[src/rtl/definition.sv]
`default_nettype none
//============================================================================
// definition.sv
// Global APB bus widths shared by the arbiter package and its users.
// Revision: 1.0 - initial release
//============================================================================
`ifndef APB_ADDR_WIDTH
`define APB_ADDR_WIDTH 32
`endif
`ifndef APB_DATA_WIDTH
`define APB_DATA_WIDTH 32
`endif
`default_nettype wire

[src/rtl/apb_arb_pkg.sv]
`default_nettype none
//============================================================================
// apb_arb_pkg
// Shared types, bus widths and sizing helpers for apb_req_arbiter.
//   c_aw / c_dw / c_sw / c_pw : address, data, strobe and prot widths
//   arb_state_t               : transfer FSM state encoding
//   clog2 / timer_width       : sizing helpers for the index and the timer
// Revision: 1.0 - initial release
//============================================================================
`ifndef APB_ADDR_WIDTH
`define APB_ADDR_WIDTH 32
`endif
`ifndef APB_DATA_WIDTH
`define APB_DATA_WIDTH 32
`endif

package apb_arb_pkg;

  localparam int c_aw = `APB_ADDR_WIDTH;
  localparam int c_dw = `APB_DATA_WIDTH;
  localparam int c_sw = c_dw / 8;
  localparam int c_pw = 3;

  typedef enum logic [1:0] {
    ST_IDLE   = 2'd0,
    ST_ACCESS = 2'd1,
    ST_RESP   = 2'd2
  } arb_state_t;

  // Ceiling log2; clog2(1) = 0.
  function automatic int clog2(input int value);
    int r;
    int v;
    r = 0;
    v = value - 1;
    while (v > 0) begin
      r = r + 1;
      v = v >> 1;
    end
    return r;
  endfunction

  // Timer must represent 0..TIMEOUT; never narrower than one bit so the
  // register still exists when the timeout is disabled.
  function automatic int timer_width(input int timeout);
    int w;
    w = clog2(timeout + 1);
    return (w < 1) ? 1 : w;
  endfunction

  // Width of a requester index.
  function automatic int idx_width(input int n);
    int w;
    w = clog2(n);
    return (w < 1) ? 1 : w;
  endfunction

endpackage

`default_nettype wire

[src/rtl/apb_rr_arbiter.sv]
`default_nettype none
//============================================================================
// apb_rr_arbiter
// Purely combinational round-robin picker. The search starts at i_ptr and
// wraps past NUM_REQ-1 back to 0; the first asserted request wins.
//   i_req   in  NUM_REQ  request vector
//   i_ptr   in  IW       index where the search begins (< NUM_REQ)
//   o_grant out NUM_REQ  one-hot winner (zero when no request)
//   o_idx   out IW       winner index
//   o_valid out 1        any request present
// Revision: 1.0 - initial release
//============================================================================
module apb_rr_arbiter
  import apb_arb_pkg::*;
#(
  parameter int NUM_REQ = 4,
  parameter int IW      = idx_width(NUM_REQ)
) (
  input  logic [NUM_REQ-1:0] i_req,
  input  logic [IW-1:0]      i_ptr,
  output logic [NUM_REQ-1:0] o_grant,
  output logic [IW-1:0]      o_idx,
  output logic               o_valid
);

  // One extra bit holds ptr+k before wrapping (at most 2*NUM_REQ-2).
  logic [IW:0]   w_sum;
  logic [IW-1:0] w_pos;

  always_comb begin
    o_grant = '0;
    o_idx   = '0;
    o_valid = 1'b0;
    w_sum   = '0;
    w_pos   = '0;
    for (int k = 0; k < NUM_REQ; k++) begin
      w_sum = {1'b0, i_ptr} + (IW+1)'(k);
      if (w_sum >= (IW+1)'(NUM_REQ)) begin
        w_sum = w_sum - (IW+1)'(NUM_REQ);
      end
      w_pos = w_sum[IW-1:0];
      if (!o_valid && i_req[w_pos]) begin
        o_valid        = 1'b1;
        o_grant[w_pos] = 1'b1;
        o_idx          = w_pos;
      end
    end
  end

endmodule

`default_nettype wire

[src/rtl/apb_req_arbiter.sv]
`default_nettype none
//============================================================================
// apb_req_arbiter
// Serialises NUM_REQ requesters onto one APB-style master port.
// One transfer at a time: IDLE (grant) -> ACCESS (m_sel high until m_ready
// or timeout) -> RESP (one-cycle rsp_valid) -> IDLE.
//   clk, rstn               clock, synchronous active-low reset
//   req_valid/addr/write/
//   wdata/strb/prot   in    packed per-requester request payloads
//   req_ready         out   one-hot acceptance pulse (combinational)
//   rsp_valid         out   one-hot completion pulse
//   rsp_rdata/error   out   shared response, held until the next RESP
//   m_sel/write/addr/
//   wdata/strb/prot   out   master command
//   m_ready/rdata/error in  master completion
// Revision: 1.0 - initial release
//============================================================================
module apb_req_arbiter
  import apb_arb_pkg::*;
#(
  parameter int NUM_REQ = 4,
  parameter int TIMEOUT = 16
) (
  input  logic                    clk,
  input  logic                    rstn,
  input  logic [NUM_REQ-1:0]      req_valid,
  input  logic [NUM_REQ*c_aw-1:0] req_addr,
  input  logic [NUM_REQ-1:0]      req_write,
  input  logic [NUM_REQ*c_dw-1:0] req_wdata,
  input  logic [NUM_REQ*c_sw-1:0] req_strb,
  input  logic [NUM_REQ*c_pw-1:0] req_prot,
  output logic [NUM_REQ-1:0]      req_ready,
  output logic [NUM_REQ-1:0]      rsp_valid,
  output logic [c_dw-1:0]         rsp_rdata,
  output logic                    rsp_error,
  output logic                    m_sel,
  output logic                    m_write,
  output logic [c_aw-1:0]         m_addr,
  output logic [c_dw-1:0]         m_wdata,
  output logic [c_sw-1:0]         m_strb,
  output logic [c_pw-1:0]         m_prot,
  input  logic                    m_ready,
  input  logic [c_dw-1:0]         m_rdata,
  input  logic                    m_error
);

  localparam int c_iw = idx_width(NUM_REQ);
  localparam int c_tw = timer_width(TIMEOUT);

  arb_state_t r_state;
  arb_state_t w_state_nxt;

  logic [c_iw-1:0]    r_ptr;
  logic [c_iw-1:0]    r_gidx;
  logic [c_aw-1:0]    r_addr;
  logic               r_write;
  logic [c_dw-1:0]    r_wdata;
  logic [c_sw-1:0]    r_strb;
  logic [c_pw-1:0]    r_prot;
  logic [c_tw-1:0]    r_timer;
  logic [c_dw-1:0]    r_rdata;
  logic               r_error;

  logic [NUM_REQ-1:0] w_grant;
  logic [c_iw-1:0]    w_gidx;
  logic               w_any;
  logic               w_timeout;
  logic [c_iw-1:0]    w_ptr_nxt;
  logic [NUM_REQ-1:0] w_rsp_onehot;

  apb_rr_arbiter #(
    .NUM_REQ (NUM_REQ),
    .IW      (c_iw)
  ) u_rr (
    .i_req   (req_valid),
    .i_ptr   (r_ptr),
    .o_grant (w_grant),
    .o_idx   (w_gidx),
    .o_valid (w_any)
  );

  // r_timer holds the number of ACCESS cycles already completed, so the
  // TIMEOUT-th cycle is the one where it reads TIMEOUT-1.
  generate
    if (TIMEOUT > 0) begin : g_timeout
      assign w_timeout = (r_timer == c_tw'(TIMEOUT - 1));
    end else begin : g_no_timeout
      assign w_timeout = 1'b0;
    end
  endgenerate

  assign w_ptr_nxt    = (r_gidx == c_iw'(NUM_REQ - 1)) ? '0 : r_gidx + 1'b1;
  assign w_rsp_onehot = NUM_REQ'(1) << r_gidx;

  // ------------------------------------------------------------------------
  // FSM state register
  // ------------------------------------------------------------------------
  always_ff @(posedge clk) begin
    if (!rstn) begin
      r_state <= ST_IDLE;
    end else begin
      r_state <= w_state_nxt;
    end
  end

  // ------------------------------------------------------------------------
  // FSM next state and handshake outputs. req_ready and rsp_valid are gated
  // by rstn so a reset cycle never accepts or completes anything.
  // ------------------------------------------------------------------------
  always_comb begin
    w_state_nxt = r_state;
    req_ready   = '0;
    rsp_valid   = '0;
    case (r_state)
      ST_IDLE: begin
        if (w_any) begin
          w_state_nxt = ST_ACCESS;
          req_ready   = rstn ? w_grant : '0;
        end
      end
      ST_ACCESS: begin
        if (m_ready || w_timeout) begin
          w_state_nxt = ST_RESP;
        end
      end
      ST_RESP: begin
        w_state_nxt = ST_IDLE;
        rsp_valid   = rstn ? w_rsp_onehot : '0;
      end
      default: begin
        w_state_nxt = ST_IDLE;
      end
    endcase
  end

  // ------------------------------------------------------------------------
  // Datapath: payload capture, access timer, response capture, RR pointer.
  // ------------------------------------------------------------------------
  always_ff @(posedge clk) begin
    if (!rstn) begin
      r_ptr   <= '0;
      r_gidx  <= '0;
      r_addr  <= '0;
      r_write <= 1'b0;
      r_wdata <= '0;
      r_strb  <= '0;
      r_prot  <= '0;
      r_timer <= '0;
      r_rdata <= '0;
      r_error <= 1'b0;
    end else begin
      case (r_state)
        ST_IDLE: begin
          if (w_any) begin
            r_gidx  <= w_gidx;
            r_addr  <= req_addr[w_gidx*c_aw +: c_aw];
            r_write <= req_write[w_gidx];
            r_wdata <= req_wdata[w_gidx*c_dw +: c_dw];
            r_strb  <= req_strb[w_gidx*c_sw +: c_sw];
            r_prot  <= req_prot[w_gidx*c_pw +: c_pw];
            r_timer <= '0;
          end
        end
        ST_ACCESS: begin
          // A completion on the timeout cycle takes precedence.
          if (m_ready) begin
            r_rdata <= r_write ? '0 : m_rdata;
            r_error <= m_error;
            r_ptr   <= w_ptr_nxt;
          end else if (w_timeout) begin
            r_rdata <= '0;
            r_error <= 1'b1;
            r_ptr   <= w_ptr_nxt;
          end else begin
            r_timer <= r_timer + 1'b1;
          end
        end
        default: begin
        end
      endcase
    end
  end

  assign m_sel     = (r_state == ST_ACCESS);
  assign m_wdata   = (r_state == ST_ACCESS) ? r_wdata : '0;
  assign m_write   = r_write;
  assign m_addr    = r_addr;
  assign m_strb    = r_strb;
  assign m_prot    = r_prot;
  assign rsp_rdata = r_rdata;
  assign rsp_error = r_error;

endmodule

`default_nettype wire

[config.mk]
export PLATFORM = asap7
export DESIGN_NAME = apb_req_arbiter
export DESIGN_NICKNAME = d
export VERILOG_FILES = /design/src/rtl/definition.sv /design/src/rtl/apb_arb_pkg.sv /design/src/rtl/apb_rr_arbiter.sv /design/src/rtl/apb_req_arbiter.sv
export SDC_FILE = /design/constraint.sdc
export NUM_CORES = 1
export LEC_CHECK = 0
export ABC_AREA = 0
export BUFFER_PORTS_ARGS = -buffer_cell BUFx2_ASAP7_75t_R
export CORE_UTILIZATION = 43
export CORNER = BC
export CTS_CLUSTER_SIZE = 14
export DETAILED_ROUTE_END_ITERATION = 10
export PLACE_DENSITY = 0.8
export SLEW_MARGIN = 20
export SYNTH_ARGS = -nofsm -noshare
export SYNTH_HDL_FRONTEND = slang
export SYNTH_SLANG_ARGS = --single-unit
[constraint.sdc]
# times in ps, capacitances in fF
create_clock -name clk -period 211 [get_ports clk]
set_input_delay 21.1 -clock clk [delete_from_list [all_inputs] [get_ports clk]]
set_output_delay 21.1 -clock clk [all_outputs]
set_load 10 [all_outputs]
* Word level (Yosys, flattened, before mapping)
Cells that the tools add are included.
** Cells by class
- $add $sub $neg :: 9
- $mul :: 1
- $lt $le $gt $ge :: 13
- Equal/unequal tests :: 8
- Shift operators :: 5
- Muxes and demuxes :: 55
- Bitwise gates (word level) :: 3
- Reduce and logical (&&, ||, !) cells :: 18
** Operator list (count)
- variable part select 128 x 8 -> 32 bit :: 2
- two-way mux 32 bit :: 4
- two-way mux 4 bit :: 9
- two-way mux 2 bit :: 13
- variable part select 16 x 5 -> 4 bit :: 1
- less-than comparator 2 x 3 -> 1 bit (second input constant) :: 5
- two-way mux 1 bit :: 15
- two-way mux 5 bit :: 3
- bitwise OR 4 bit :: 3
- variable part select 12 x 5 -> 3 bit :: 1
- binary-select mux 1 bit (select 2 bit) :: 5
- case mux 5 bit (2 select lines) :: 1
- greater-or-equal comparator 3 bit (second input constant) :: 3
- demux 1 bit (select 2 bit) :: 4
- greater-or-equal comparator 2 x 1 -> 1 bit (second input constant) :: 4
- subtractor 2 x 1 -> 2 bit (second input constant) :: 4
- logical AND 1 bit :: 7
- adder 2 x 2 -> 3 bit (second input constant) :: 2
- AND reduction 2 bit :: 3
- adder 5 x 1 -> 5 bit (second input constant) :: 1
- equality test 5 x 4 -> 1 bit (second input constant) :: 1
- equality test 2 bit (second input constant) :: 2
- multiplier 2 x 2 -> 4 bit (second input constant) :: 1
- != test 2 x 1 -> 1 bit (second input constant) :: 2
- 12 further kinds :: 16
** Word-level totals
- Register bits :: 116
- Input port bits :: 328
- Output and inout port bits :: 114
- Word-level logic and storage cells :: 123

* Depth between registers and ports, before layout
- Depth in word-level cells :: 17
- Mapped depth :: 9
- Gate-level depth less buffers :: 7

* Modules after synthesis
A second synthesis with hierarchy kept.
** Unflattened totals
- Cell total of the unflattened synthesis :: 992
- Area total of the unflattened synthesis :: 112.120 sq um
** Modules (own cells, without submodules)
- apb_req_arbiter :: instances 1, cells each 963, area an instance 108.883 sq um, seq. area each 33.826 sq um
- apb_rr_arbiter :: instances 1, cells each 29, area an instance 3.237 sq um, seq. area each 0.000 sq um

* Worst setup path after synthesis
OpenSTA, ideal clock, no wires.
- Path type :: register -> register
- Start point :: reg r_state[0]
- End point :: reg r_timer[2]
- Setup time :: 15.0 ps
- Arrival time :: 219.2 ps
- Required time :: 196.0 ps
- Slack :: -23.2 ps
- Stages on the path, launching flop included :: 8
- Clock period less this slack :: 234.2 ps
- Cell sequence :: DFFHQNx1 > INVx1 > NAND2x1 > INVx1 > AOI21x1 > OR3x1 > XOR2x2 > AND2x2
** Between the ends
- Word-level cells in the longest chain between the ends :: 3
** RTL lines
- from (decl) :: line apb_req_arbiter.sv:50 : arb_state_t r_state;
- from (signal assigned) :: line apb_req_arbiter.sv:102 : r_state <= w_state_nxt;
- equality test 2 x 1 -> 1 bit (*)
- net m_sel :: line apb_req_arbiter.sv:36 : output logic m_sel,
- != test 2 bit (no source line) or nonzero test 2 bit (tied branches)
- AND reduction 4 bit (no source line)
- to (signal assigned) :: line apb_req_arbiter.sv:175 : r_timer <= r_timer + 1'b1;
- to (decl) :: line apb_req_arbiter.sv:60 : logic [c_tw-1:0] r_timer;
Mark *: on every way through the listed nets, which the timed path passes. The rest lies on a longest branch.
A chain may end at the register's enable or synchronous reset.

* Worst setup path in the final report
- Start point :: reg r_ptr[1]
- End point :: reg r_wdata[9]
** Between the ends
- Word-level cells in the longest chain between the ends :: 15
** RTL lines
- from (decl) :: line apb_req_arbiter.sv:53 : logic [c_iw-1:0] r_ptr;
- from (signal assigned) :: line apb_req_arbiter.sv:169 : r_ptr <= w_ptr_nxt;
- from (signal assigned) :: line apb_req_arbiter.sv:173 : r_ptr <= w_ptr_nxt;
- parallel branches: the longest is 15 deep, another holds adder 2 x 1 -> 3 bit
- to (signal assigned) :: line apb_req_arbiter.sv:158 : r_wdata <= req_wdata[w_gidx*c_dw +: c_dw];
- to (decl) :: line apb_req_arbiter.sv:57 : logic [c_dw-1:0] r_wdata;
Parallel ways; which one is timed is not known. The select of a mux whose other input is x is not followed.

==> flow_summary.json <==
{
  "outcome": "finished with violations",
  "violations": "negative setup slack",
  "clk_latency_ps": 62,
  "routed_via_density": 7.04,
  "tritoncts": "done",
  "drv_cap": 0,
  "final_cells": 1840,
  "p_seq_share_pct": 28.2,
  "critPathKind": "register to register",
  "drtIter0Drc": 327,
  "ys_seq_elements": 116,
  "ir_drop_mv": 7.49,
  "cts_max_level": 4,
  "combPwrFrac_pct": 40.6,
  "grt_util_all_layers_pct": 16.9,
  "cts_buffers": 17,
  "die_area_sq_um": 304,
  "cts.sinks": 116,
  "fin_ws_ps": -17.7,
  "synth_nets": 1219,
  "dr.pass1.iters": 4,
  "die_w_um": 17.4,
  "start_util_pct": 44.1,
  "end_kind": "register",
  "finalSetupViolations": 115,
  "die_y_um": 17.4,
  "synthCells": 891,
  "pwr-share-clk_pct": 31.2,
  "grt_first_pass_wirelength_um": 6420,
  "vias": 12954,
  "tns_ps": -1050,
  "io_buffers": 441,
  "busiest_layer": "M3",
  "drc_errors": 0,
  "diodes": 0,
  "ys_warn_count": 1,
  "ios": 442,
  "max_slew_margin_pct": 82.4,
  "row_count": 56,
  "tightest_slew_ps": 56.3,
  "fin_crit_ps": 229,
  "sw_frac_of_total_pct": 34.3,
  "hold_viol": 0,
  "path_max_fanout": 12,
  "ys_seq_area_share_pct": 33.0,
  "max_freq_mhz": 4370,
  "arrival_ps": 287,
  "fin_worst_skew_ps": 3.33,
  "grt_pass1_vias": 12263,
  "rsz0062_at_grt": "yes",
  "core_sq_um": 233,
  "use_m3_pct": 34.8,
  "ant_nets": 0,
  "m4_usage_pct": 7.94,
  "power_density_nw_per_um2": 19200,
  "cts_root_buffer": "BUFx4",
  "internal_power_mw": 2.33,
  "drive_above_1_share_pct": 71.0,
  "critPathRequiredTime_ps": 270,
  "power_switching_mw": 1.21,
  "place.gp.congestion": 0.600,
  "syn_area_sq_um": 103,
  "overflow": 0,
  "grt_util_m2_pct": 31.6,
  "finalNetCount": 2043,
  "whs_ps": 2.08,
  "hpwl_um": 2620,
  "grt_max_degree": 35,
  "utilization_pct": 79.2,
  "drt-total-wl_um": 4830,
  "synth_cell_types": 28,
  "worstSetupStartpointType": "register",
  "period_share_pct": 108,
  "wire_per_inst_um": 2.63,
  "clock_path_buffers": 2,
  "place_inst": 1422,
  "avgSynthCellArea_sq_um": 0.115,
  "area_delta_synth_final_pct": 79.5,
  "drv_slew": 0,
  "hold_class": "input port to register",
  "p_leak_nw": 132,
  "clkSlewWorstSetupHoldPaths_ps": 13
}
worst max-delay path, stage by stage (launching register included):
cell	delay, ps
DFFHQNx1	46
BUFx3	24
AND3x1	16
AO221x2	38
BUFx12f	20
BUFx12f	19
AND2x2	16
OA21x2	17
AO221x1	22
state kept, by name (all words and copies together) (netlist names):
register / count
m_addr: 32
r_wdata: 32
rsp_rdata: 32
r_timer: 5
m_strb: 4
m_prot: 3
r_gidx: 2
r_ptr: 2
r_state: 2
m_write: 1
rsp_error: 1
worst paths after layout:
path | from | endpoint | slack [ps] | depth (start not counted)
setup / recovery | r_ptr[1] | r_wdata[9] | -18 | 8
setup reg to reg | r_ptr[1] | r_wdata[9] | -18 | 8
hold / removal | req_addr[120] | m_addr[24] | 2 | 4
hold reg to reg | r_timer[4] | r_timer[4] | 41 | 2
cell usage in the layout, fill, tap and decap left out, drive strengths merged, types with 18 or more instances in the layout:
cell type / n
AND2: 223
OA211: 19
AND3: 46
BUF: 897
AO221: 57
INV: 125
OA21: 59
AO22: 36
OR3: 18
DFFHQN: 116
AO21: 97
through the flow:
stage / area (sq um) / setup slack (ps) / power (mW)
4_1_cts: 176 / -12.2 / 3.42
5_1_grt: 184 / -21.0 / 3.60
3_3_place_gp: 138 / -9.79 / 2.09
2_1_floorplan: 103 / -12.3 / 1.80
6_report: 184 / -17.7 / 3.54
3_5_place_dp: 138 / -13.3 / 2.10
final cells by class:
cell class	count	area, sq um
Timing Repair Buffer	878	73.8
Multi-Input combinational cell	583	60.8
Fill cell	866	48.4
Sequential cell	116	33.9
Inverter	119	5.29
Clock buffer	19	4.24
Tap cell	112	3.27
Clock inverter	13	2.95
cells in the mapped netlist (all sizes together):
master / n / area, sq um
AND2: 223 / 19.5
INV: 119 / 5.22
DFFHQN: 116 / 33.8
AO21: 97 / 8.49
BUF: 73 / 5.53
OA21: 59 / 6.02
AO221: 57 / 8.31
AND3: 46 / 4.02
AO22: 36 / 4.72
OA211: 19 / 2.22
OR3: 18 / 1.57
OAI21: 6 / 0.700
NAND2: 5 / 0.437
NOR2: 3 / 0.262
AND4: 2 / 0.204
AOI21: 2 / 0.233
OR4: 2 / 0.204
XOR2: 2 / 0.321
AO32: 1 / 0.117
AOI221: 1 / 0.204
NAND3: 1 / 0.160
OAI22: 1 / 0.146
OR2: 1 / 0.0875
OR5: 1 / 0.117
repair_timing:
item,4_1_cts,5_1_grt
pin swaps,20,28
setup buffers,12,6
gates resized for setup,170,84
gates cloned,18,6
endpoints found under the setup margin,112,120
endpoints found under the hold margin,108,36
hold buffers,298,47
logic make-up after synthesis:
kind of cell / count (synthesis) / synth area share (%)
AOI/OAI and AO/OA: 279 / 30.4
xor gates and xnor gates: 2 / 0.313
buffers and inverters: 192 / 10.5
DFF: 116 / 33.0
and+or+nand+nor: 302 / 25.9
metal layers:
metal | up-vias | wire length (um) | part of all wire (%)
M7 | - | 2 | 0.041
M6 | 4 | 7 | 0.14
M5 | 6 | 414 | 8.6
M4 | 399 | 743 | 15
M3 | 1499 | 2380 | 49
M2 | 6377 | 1290 | 27
M1 | 4669 | - | -
power by group through the flow:
stage / Sequential [mW] / Clock [mW] / Combinational, mW
final: 0.998 / 1.11 / 1.44
after global routing: 1.00 / 1.13 / 1.47
after global placement: 1.02 / 0 / 1.07
after detailed placement: 1.02 / 0 / 1.08
after floorplan: 1.02 / 0 / 0.787
after CTS: 0.996 / 1.10 / 1.32
(Power assumes the default switching activity.)
